===== src/rtl/operand_stack_pkg.sv =====
`default_nettype none
// ============================================================================
//  Module  : operand_stack_pkg
//  Brief   : Strobe encodings for the operand stack {push,pop,tos} decode.
//  Rev     : 1.0  initial release
// ============================================================================
package operand_stack_pkg;

   localparam logic [2:0] C_OP_NONE     = 3'b000;
   localparam logic [2:0] C_OP_TOS      = 3'b001;
   localparam logic [2:0] C_OP_POP      = 3'b010;
   localparam logic [2:0] C_OP_POP_TOS  = 3'b011;
   localparam logic [2:0] C_OP_PUSH     = 3'b100;
   localparam logic [2:0] C_OP_PUSH_TOS = 3'b101;
   localparam logic [2:0] C_OP_REPL     = 3'b110;
   localparam logic [2:0] C_OP_REPL_TOS = 3'b111;

endpackage
`default_nettype wire


===== src/rtl/operand_stack_ram.sv =====
`default_nettype none
// ============================================================================
//  Module  : stack_ram
//  Brief   : DEPTH x WIDTH register file, one sync write port, one async read.
//  Rev     : 1.0  initial release
// ============================================================================
module stack_ram #(
   parameter int WIDTH = 8,
   parameter int DEPTH = 16,
   parameter int AW    = $clog2(DEPTH)
) (
   input  logic             clk,
   input  logic             we,
   input  logic [AW-1:0]    waddr,
   input  logic [WIDTH-1:0] wdata,
   input  logic [AW-1:0]    raddr,
   output logic [WIDTH-1:0] rdata
);

   localparam logic [AW:0] C_DEPTH = (AW+1)'(DEPTH);

   logic [WIDTH-1:0] r_mem [DEPTH];

   always_ff @(posedge clk) begin
      if (we && ({1'b0, waddr} < C_DEPTH))
         r_mem[waddr] <= wdata;
   end

   // Non-power-of-two depths leave unused addresses; they read as zero.
   assign rdata = ({1'b0, raddr} < C_DEPTH) ? r_mem[raddr] : '0;

endmodule
`default_nettype wire


===== src/rtl/operand_stack.sv =====
`default_nettype none
// ============================================================================
//  Module  : operand_stack
//  Brief   : LIFO operand stack with registered output and sticky error flags.
//  Rev     : 1.0  initial release
// ============================================================================
module operand_stack
   import operand_stack_pkg::*;
#(
   parameter int WIDTH = 8,
   parameter int DEPTH = 16
) (
   input  logic                       clk,
   input  logic                       rst,
   input  logic                       push,
   input  logic                       pop,
   input  logic                       tos,
   input  logic [WIDTH-1:0]           din,
   output logic [WIDTH-1:0]           dout,
   output logic                       stack_empty,
   output logic                       stack_full,
   output logic [$clog2(DEPTH+1)-1:0] count,
   output logic                       overflow,
   output logic                       underflow
);

   localparam int              SW       = $clog2(DEPTH+1);
   localparam int              AW       = $clog2(DEPTH);
   localparam logic [SW-1:0]   C_DEPTH  = SW'(DEPTH);

   logic [SW-1:0]    r_sp;
   logic [WIDTH-1:0] r_dout;
   logic             r_overflow;
   logic             r_underflow;

   logic [2:0]       w_op;
   logic             w_empty;
   logic             w_full;
   logic [AW-1:0]    w_top_idx;
   logic [WIDTH-1:0] w_rdata;
   logic             w_we;
   logic [AW-1:0]    w_waddr;
   logic [SW-1:0]    w_sp_nxt;
   logic [WIDTH-1:0] w_dout_nxt;
   logic             w_ovf_set;
   logic             w_unf_set;

   assign w_op      = {push, pop, tos};
   assign w_empty   = (r_sp == '0);
   assign w_full    = (r_sp == C_DEPTH);
   assign w_top_idx = AW'(r_sp - 1'b1);

   stack_ram #(
      .WIDTH (WIDTH),
      .DEPTH (DEPTH),
      .AW    (AW)
   ) u_ram (
      .clk   (clk),
      .we    (w_we),
      .waddr (w_waddr),
      .wdata (din),
      .raddr (w_top_idx),
      .rdata (w_rdata)
   );

   // The read port is asynchronous, so w_rdata is always the pre-edge top;
   // that gives replace and push&tos their read-before-write ordering.
   always_comb begin
      w_sp_nxt   = r_sp;
      w_dout_nxt = r_dout;
      w_ovf_set  = 1'b0;
      w_unf_set  = 1'b0;
      w_we       = 1'b0;
      w_waddr    = AW'(r_sp);
      case (w_op)
         C_OP_REPL, C_OP_REPL_TOS: begin
            w_we = 1'b1;
            if (!w_empty) begin
               w_dout_nxt = w_rdata;
               w_waddr    = w_top_idx;
            end else begin
               w_sp_nxt  = r_sp + 1'b1;
               w_unf_set = 1'b1;
            end
         end
         C_OP_PUSH, C_OP_PUSH_TOS: begin
            if (w_op == C_OP_PUSH_TOS) begin
               if (!w_empty) w_dout_nxt = w_rdata;
               else          w_unf_set  = 1'b1;
            end
            if (!w_full) begin
               w_we     = 1'b1;
               w_sp_nxt = r_sp + 1'b1;
            end else begin
               w_ovf_set = 1'b1;
            end
         end
         C_OP_POP, C_OP_POP_TOS: begin
            if (!w_empty) begin
               w_dout_nxt = w_rdata;
               w_sp_nxt   = r_sp - 1'b1;
            end else begin
               w_unf_set = 1'b1;
            end
         end
         C_OP_TOS: begin
            if (!w_empty) w_dout_nxt = w_rdata;
            else          w_unf_set  = 1'b1;
         end
         default: ;
      endcase
   end

   always_ff @(posedge clk or posedge rst) begin
      if (rst) begin
         r_sp        <= '0;
         r_dout      <= '0;
         r_overflow  <= 1'b0;
         r_underflow <= 1'b0;
      end else begin
         r_sp        <= w_sp_nxt;
         r_dout      <= w_dout_nxt;
         r_overflow  <= r_overflow  | w_ovf_set;
         r_underflow <= r_underflow | w_unf_set;
      end
   end

   assign dout        = r_dout;
   assign count       = r_sp;
   assign stack_empty = w_empty;
   assign stack_full  = w_full;
   assign overflow    = r_overflow;
   assign underflow   = r_underflow;

endmodule
`default_nettype wire


===== config.mk =====
export PLATFORM = ihp-sg13g2
export DESIGN_NAME = operand_stack
export DESIGN_NICKNAME = d
export VERILOG_FILES = /design/src/rtl/operand_stack_pkg.sv /design/src/rtl/operand_stack_ram.sv /design/src/rtl/operand_stack.sv
export SDC_FILE = /design/constraint.sdc
export NUM_CORES = 1
export LEC_CHECK = 0
export BUFFER_PORTS_ARGS = -buffer_cell sg13g2_buf_2
export CORE_AREA = 18 18 198 201
export CTS_CLUSTER_SIZE = 6
export DETAILED_ROUTE_END_ITERATION = 12
export DIE_AREA = 0 0 216 219
export GPL_TIMING_DRIVEN = 0
export PLACE_DENSITY = 0.63
export REMOVE_ABC_BUFFERS = 1
export SLEW_MARGIN = 20
export SYNTH_ARGS = -nofsm -noshare
export SYNTH_HDL_FRONTEND = slang
export SYNTH_SLANG_ARGS = --single-unit

===== constraint.sdc =====
create_clock -name clk -period 1.5 [get_ports clk]
set_clock_uncertainty 0.1 [all_clocks]
set_input_delay 0.225 -clock clk [delete_from_list [all_inputs] [get_ports clk]]
set_output_delay 0.225 -clock clk [all_outputs]
set_load 0.02 [all_outputs]

Word level (Yosys, flattened, before mapping)
Memories as Yosys holds them, arrays and structs flattened.
Index checks and enable logic that the tools add are counted.
- output and inout port bits: 17
- flip-flop bits (word level): 15
- bits in writable memories: 128
- word-level logic and storage cells: 48
- input bits: 13
- memories kept: 1
- reductions and logical operators: 9
- mux-type cells: 18
- eq/ne operators: 12
- bitwise gates (word level): 2
- $add $sub $neg: 2
- memory list (name ; depth ; width ; rd ports ; clocked after memory_dff ; write ports ; RTL line ; source):
    u_ram.r_mem ; 16 ; 8 ; 1 ; 0 ; 1 ; operand_stack_ram.sv:22 ; logic [WIDTH-1:0] r_mem [DEPTH];
- operator list (kind ; count):
    2-to-1 mux 8 bit ; 2
    one-hot mux 8 bit (2 select lines) ; 1
    2-to-1 mux 5 bit ; 3
    one-hot mux 5 bit (3 select lines) ; 1
    equality test 3 bit, second input constant ; 4
    2-to-1 mux 4 bit ; 2
    != test 2 bit, second input constant ; 4
    2-to-1 mux 1 bit ; 7
    equality test 3 x 2 -> 1 bit, second input constant ; 2
    OR reduction 2 bit ; 3
    adder 5 x 1 -> 5 bit, second input constant ; 1
    equality test 5 bit, second input constant ; 1
    zero test 5 bit ; 1
    OR reduction 5 bit ; 1
    subtractor 5 x 1 -> 5 bit, second input constant ; 1
    one-hot mux 1 bit (2 select lines) ; 2
    AND reduction 4 bit ; 1
    equality test 3 x 1 -> 1 bit, second input constant ; 1
    nonzero test 3 bit ; 1
    OR 1 bit ; 2
    AND reduction 2 bit ; 1
    nonzero test 2 bit ; 1

Logic depth before layout (Yosys ltp)
Gate-level depths: netlist (run 1).
- depth in word-level cells: 5
- mapped depth: 9
- gate-level depth less buffers: 6

Modules after synthesis
A second synthesis (run 1) with hierarchy kept.
- cell total of the unflattened synthesis: 473
- area, all modules: 12473.3 um^2
- modules (own cells, without submodules) (module ; area each (um^2) ; cells an instance ; times used):
    stack_ram ; 10923.9 ; 386 ; 1
    operand_stack ; 1549.4 ; 87 ; 1

Least setup slack after synthesis (run 1)
OpenSTA, ideal clock, no wires.
- path kind: reg-to-reg
- start point: register r_sp[1], in the netlist count[1]
- end point: memory u_ram.r_mem[5][0]
- stages on the path, launching flop included: 9
- data arrival time: 1139 ps
- clock period less this slack: 1361 ps
- setup slack: 139 ps
- data required time: 1278 ps
- buffers on the path: 2
- cells stage by stage: dfrbpq_1 > buf_8 > nor2_2 > nand3_1 > nor3_1 > or2_2 > nor2b_2 > buf_8 > mux2_1
- longest elaborated chain between the ends: 5
- ends and longest elaborated chain (what ; RTL line ; source):
    from (decl) ; operand_stack.sv:31 ; logic [SW-1:0] r_sp;
    from (signal assigned) ; operand_stack.sv:121 ; r_sp <= w_sp_nxt;
    equality test 5 bit ; operand_stack.sv:50 ; assign w_full = (r_sp == C_DEPTH);
    2-to-1 mux 1 bit ; operand_stack.sv:91 ; if (!w_full) begin
    one-hot mux 1 bit (2 select lines) ; operand_stack.sv:75 ; case (w_op)
    2-to-1 mux 1 bit ; operand_stack_ram.sv:25 ; if (we && ({1'b0, waddr} < C_DEPTH))
    2-to-1 mux 1 bit (not written as such) ; operand_stack_ram.sv:26 ; r_mem[waddr] <= wdata;
    to (decl) ; operand_stack_ram.sv:22 ;
Parallel ways exist; a longest one is shown, timed or not.

Worst setup path in the final report (run 1)
- start point: register r_sp[1], in the netlist count[1]
- end point: memory u_ram.r_mem[0][6]
Same word-level chain as after synthesis.

==> results of run 1 <==
worst max-delay path, cell delays in order, from the launching register on:
cell and delay, ps:
dfrbpq_2 190, buf_8 80, buf_16 70, or2_2 140
buf_8 90, nor3_2 150, buf_1 130, a21o_1 130
buf_2 90, a21oi_2 60, nand2_2 80, buf_8 100
mux2_1 160
layout by cell type (no fill, tap or decap), types with 7 or more instances in the layout:
master,synthesis,layout
buf_1,28,50
buf_16,0,19
nand3_1,9,9
tiehi,1,128
nand2b_1,25,22
nor2_1,33,23
dfrbpq_1,143,141
a22oi_1,19,19
inv_1,13,25
o21ai_1,39,39
nand2_1,21,17
mux4_1,11,11
xnor2_1,7,7
a21oi_1,24,21
buf_2,8,46
buf_4,18,13
mux2_1,138,138
buf_8,3,67
nor2_2,1,11
layout make-up:
class,instances,area share
Multi-Input combinational cell,379,0.312
Sequential cell,143,0.419
Clock buffer,49,0.0898
Tie cell,128,0.0555
Clock inverter,15,0.00488
Timing Repair Buffer,147,0.115
Inverter,13,0.00477
final timing paths:
| check | end | cells past startpoint |
|---|---|---|
| max reg2reg | u_ram.r_mem[0][6] | 12 |
| max in group asynchronous | dout[1] | 3 |
| max | u_ram.r_mem[0][6] | 12 |
| min in group asynchronous | overflow | 3 |
| min | underflow | 3 |
| min reg2reg | dout[4] | 2 |
metal layers:
| layer | routed length [um] | vias to the layer above | GRT usage | share of wire |
|---|---|---|---|---|
| Metal5 | 5 | - | 0 | 0.00018 |
| Metal4 | 1510 | 2 | 0.00253 | 0.054 |
| Metal3 | 11200 | 173 | 0.111 | 0.40 |
| Metal2 | 15100 | 2543 | 0.209 | 0.54 |
| Metal1 | - | 2631 | - | - |
report_power, final:
| group | internal (mW) | switching, mW | total (mW) |
|---|---|---|---|
| registers | 7.67 | 0.608 | 8.28 |
| logic | 3.15 | 2.62 | 5.77 |
| clock network | 3.19 | 1.38 | 4.57 |
sequential cells by signal, indices dropped and copies added, names as in the netlist:
signal	flops
u_ram.r_mem	128
dout	8
count	5
overflow	1
underflow	1
timing repair:
action                     CTS  global route
gates resized for setup     91            35
hold buffers                 1             0
pin swaps                   25            30
setup endpoints to repair  147           143
setup buffers               53            12
hold endpoints to repair     1             0
logic make-up after synthesis:
logic type,share of synthesized area
AO/OA/AOI/OAI,0.0697
XOR/XNOR,0.00795
buffers and inverters,0.0531
flip-flops,0.548
multiplexers,0.229
other,0.000568
AND/OR/NAND/NOR,0.0915
==> results.tsv, run 1 <==
metric	value	unit
critical path arrival	1830	ps
worst skew pair latency	370	ps
Pre-antenna DRT Iters	5	
GRT Residual Overflow	0	
kind of critical path	reg2reg	
Slew Viols, Final	0	
Core Area	32600	um2
relative slew slack	0.865	
Max IR drop VDD	15400	uV
ANT nets after route	0	
worst hold path type	in2reg	
die area	47300	um2
Worst EP required	1650	ps
Die Span Y	219	um
vias per inst	6.12	
crit path capture type	flip-flop	
Filler cells	1723	
Achievable Freq	0.595	GHz
Yosys top cell area share	0.548	
YS warnings	1	
Post-Route WL	27700	um
Area Growth Syn to Fin	31.1	%
Max Cap Viol	0	
DR iter-0 viols	422	
GP Congestion	0.445	
vias in the first global route	5535	
final hold vios	0	
Max H-tree Level	5	
fin crit share	1.12	
root buf cell	buf_8	
fin util	0.514	
status	complete, but fails checks	
port bufs	29	
Post-synth top flop	dfrbpq_1	
row count	48	
Ports	30	
Final Hold Slack	52.2	ps
max-fanout violation count	1	
Finished Cell Area	16700	um2
synth unique cells	34	
share of layout cells above drive strength 1	0.220	
CTS buffer count	49	
Setup TNS Final	-16960	ps
R2R setup slack	-180	ps
count of mapped cells out of synthesis	593	
pre-CTS WS	-913	ps
Inserted Diodes	0	
sequential area share after synthesis	0.548	
Worst Min Path Start	tos	
crit path from	count[1]	
GRT Util Overall	0.0775	
setup ws final	-182	ps
Total Power	18.6	mW
violated checks	fanout limit, setup timing	
CP Max Fanout	4	
Synth Cell Area	12800	um2
CTS Buffer Depth	3	
top post-synthesis cells by count	dfrbpq_1, mux2_1, o21ai_1	
synthesized area per cell	21.5	um2
count leader, synth	dfrbpq_1	
crit path time final	1680	ps
CP startpoint kind	flip-flop	
final setup fails	135	
#FFs+latches synth	143	
DP Area	13800	um2
Pleak	1130	nW
Post-DP HPWL	18800	um
Clock transition at path regs	30	ps
Placed Cells incl. Taps	751	
pwr dens	1110	nW/um2
NumNets Final	874	
initial antenna violation count	0	
DRC Markers	0	
Critical R2R Launch	count[1]	
CTS Sinks	143	
register area	7010	um2
pin count of the biggest net entering global routing	17	
routed vias	5349	
Multi-input gate area	5220	um2
Well Taps	0	
DR WL/cell	31.7	um
first-pass GRT wire length	41400	um
post-route non-filler standard cell count	874	
initial core utilization	0.392	
measured slew at the worst slew-check pin	338	ps
RSZ-0062 raised after global routing	true	
CTS tree	built	
Synth area leader	dfrbpq_1	
die width	216	um
ranking of synthesized cells by area	dfrbpq_1, mux2_1, mux4_1	
(Power assumes the default switching activity.)
==> run 2, diff against run 1 <==
==> constraint.sdc (replaced) <==
create_clock -name clk -period 1.72 [get_ports clk]
set_clock_uncertainty 0.1 [all_clocks]
set_input_delay 0.258 -clock clk [delete_from_list [all_inputs] [get_ports clk]]
set_output_delay 0.258 -clock clk [all_outputs]
set_load 0.02 [all_outputs]
==> results.tsv, run 2 (same netlist as run 1, synthesis figures left out) <==
metric	value	unit	change
worst skew pair latency	370	ps	about the same
cell repeated most along the worst path	buf_8		
Post-DP HPWL	18800	um	unchanged
Post-Route WL	27200	um	-1.9%
Achievable Freq	0.594	GHz	-0.15%
crit path time final	1680	ps	+2.48 ps
Inserted Diodes	0		unchanged
Most flops, register	u_ram.r_mem		
max FFs per register	128		unchanged
Hold Path End	u_ram.r_mem[1][2]		
Area Growth Syn to Fin	27.3	%	
Crit-path slowest cell	dfrbpq_2		
pre-CTS WS	-693	ps	+220 ps
first-pass GRT wire length	41000	um	-0.92%
measured slew at the worst slew-check pin	311	ps	-26.9 ps
Critical R2R Launch	count[1]		
pin count of the biggest net entering global routing	17		unchanged
relative slew slack	0.876		+0.0107
worst hold path type	in2reg		
NumNets Final	860		-1.6%
final hold vios	0		unchanged
Well Taps	0		unchanged
row count	48		unchanged
crit-path leading delay family	simple AND/OR/NAND/NOR gates		
DR WL/cell	31.7	um	-0.27%
CP peak stage delay	200	ps	about the same
Core Area	32600	um2	unchanged
CTS buffer count	49		unchanged
Max IR drop VDD	14400	uV	-7.0%
crit path capture type	flip-flop		
DRC Markers	0		unchanged
Pleak	1140	nW	+1.2%
die width	216	um	unchanged
CTS Sinks	143		unchanged
Worst Min Path Start	din[2]		
CP Buf/Inv Count	5		-1
CTS tree	built		
Placed Cells incl. Taps	751		unchanged
pwr dens	974	nW/um2	-12%
ANT nets after route	0		unchanged
Worst EP required	1870	ps	+220 ps
CTS Buffer Depth	3		unchanged
Die Span Y	219	um	unchanged
commonest non-fill, non-tap cells in the layout	dfrbpq_1, mux2_1, tiehi		
routed vias	5274		-1.4%
most common cell after layout, fill and taps aside	dfrbpq_1		
initial antenna violation count	0		unchanged
post-route non-filler standard cell count	860		-1.6%
vias per inst	6.13		+0.20%
max-fanout violation count	1		unchanged
Filler cells	1775		+3.0%
initial core utilization	0.392		unchanged
vias in the first global route	5451		-1.5%
Hold Buf Count CTS	0		-1
Hold Path Stages	2		-1
CP startpoint kind	flip-flop		
reg2reg end	u_ram.r_mem[14][6]		
R2R setup slack	40	ps	+220 ps
Max H-tree Level	5		unchanged
final setup fails	0		-100%
register area	7010	um2	unchanged
violated checks	fanout limit		
die area	47300	um2	unchanged
GRT Util Overall	0.0768		-0.000672
status	complete, but fails checks		
Ports	30		unchanged
root buf cell	buf_8		
worst r2r path cells	11		-1
Stages on worst setup path	11		-1
share of layout cells above drive strength 1	0.180		-0.0394
Pre-antenna DRT Iters	5		unchanged
critical path arrival	1830	ps	about the same
Slew Viols, Final	0		unchanged
Multi-input gate area	5150	um2	-1.3%
Clock transition at path regs	30	ps	about the same
kind of critical path	reg2reg		
port bufs	29		unchanged
GP Congestion	0.445		unchanged
Max Cap Viol	0		unchanged
fin crit share	0.979		-0.142
DR iter-0 viols	366		-13%
setup ws final	35.8	ps	+218 ps
Cell Chain, Critical Path	buf_8, buf_16, or2_1, buf_8, nor3_2, and2_1, a22oi_1, buf_4, nor2_2, buf_8, mux2_1		
CP Max Fanout	6		+2
GRT Residual Overflow	0		unchanged
run 2: what timing repair did:
action / in CTS / in global routing
setup endpoints to repair: 144 / 132
gates resized for setup: 43 / 23
setup buffers: 29 / 17
pin swaps: 14 / 7
cloned: 0 / 0
run 2: worst max-delay path by stage:
stage / startpoint / endpoint / slack (ps)
after global routing: count[1] / u_ram.r_mem[14][6] / -60
after global placement: count[1] / u_ram.r_mem[3][4] / -1520
after CTS: count[0] / stack_full / 7
after floorplan: count[1] / u_ram.r_mem[15][0] / -490
after detailed placement: count[1] / u_ram.r_mem[2][1] / -690
final: count[1] / u_ram.r_mem[14][6] / 40
run 2: where the power goes:
group	switching, mW	total (mW)	internal, mW
clock	1.21	3.99	2.78
combinational	2.18	4.64	2.46
sequential	0.535	7.22	6.69
total	3.92	15.8	11.9
run 2: metal layers:
layer / global-route usage / vias to the layer above / wire length [um]
Metal1: - / 2598 / -
Metal5: 0 / - / 47
Metal2: 0.207 / 2464 / 14700
Metal4: 0.00300 / 5 / 1550
Metal3: 0.110 / 207 / 10900
run 2: area by class of cell:
type,count,share of cell area
Multi-Input combinational cell,379,0.317
Tie cell,128,0.0571
Timing Repair Buffer,133,0.0934
Clock buffer,49,0.0925
Inverter,13,0.00457
Clock inverter,15,0.00502
Sequential cell,143,0.431
run 2: through the flow:
step	hold WS [ps]	utilization	power, mW	TNS, ps	instance area, um2
floorplan	197	-	10.0	-39560	13100
global placement	177	0.410	11.1	-157970	13400
detailed placement	182	0.423	11.4	-66620	13800
CTS	20.6	0.490	15.6	0	16000
global route	8.11	0.499	16.5	-683	16300
finish	28.6	0.499	15.8	0	16300
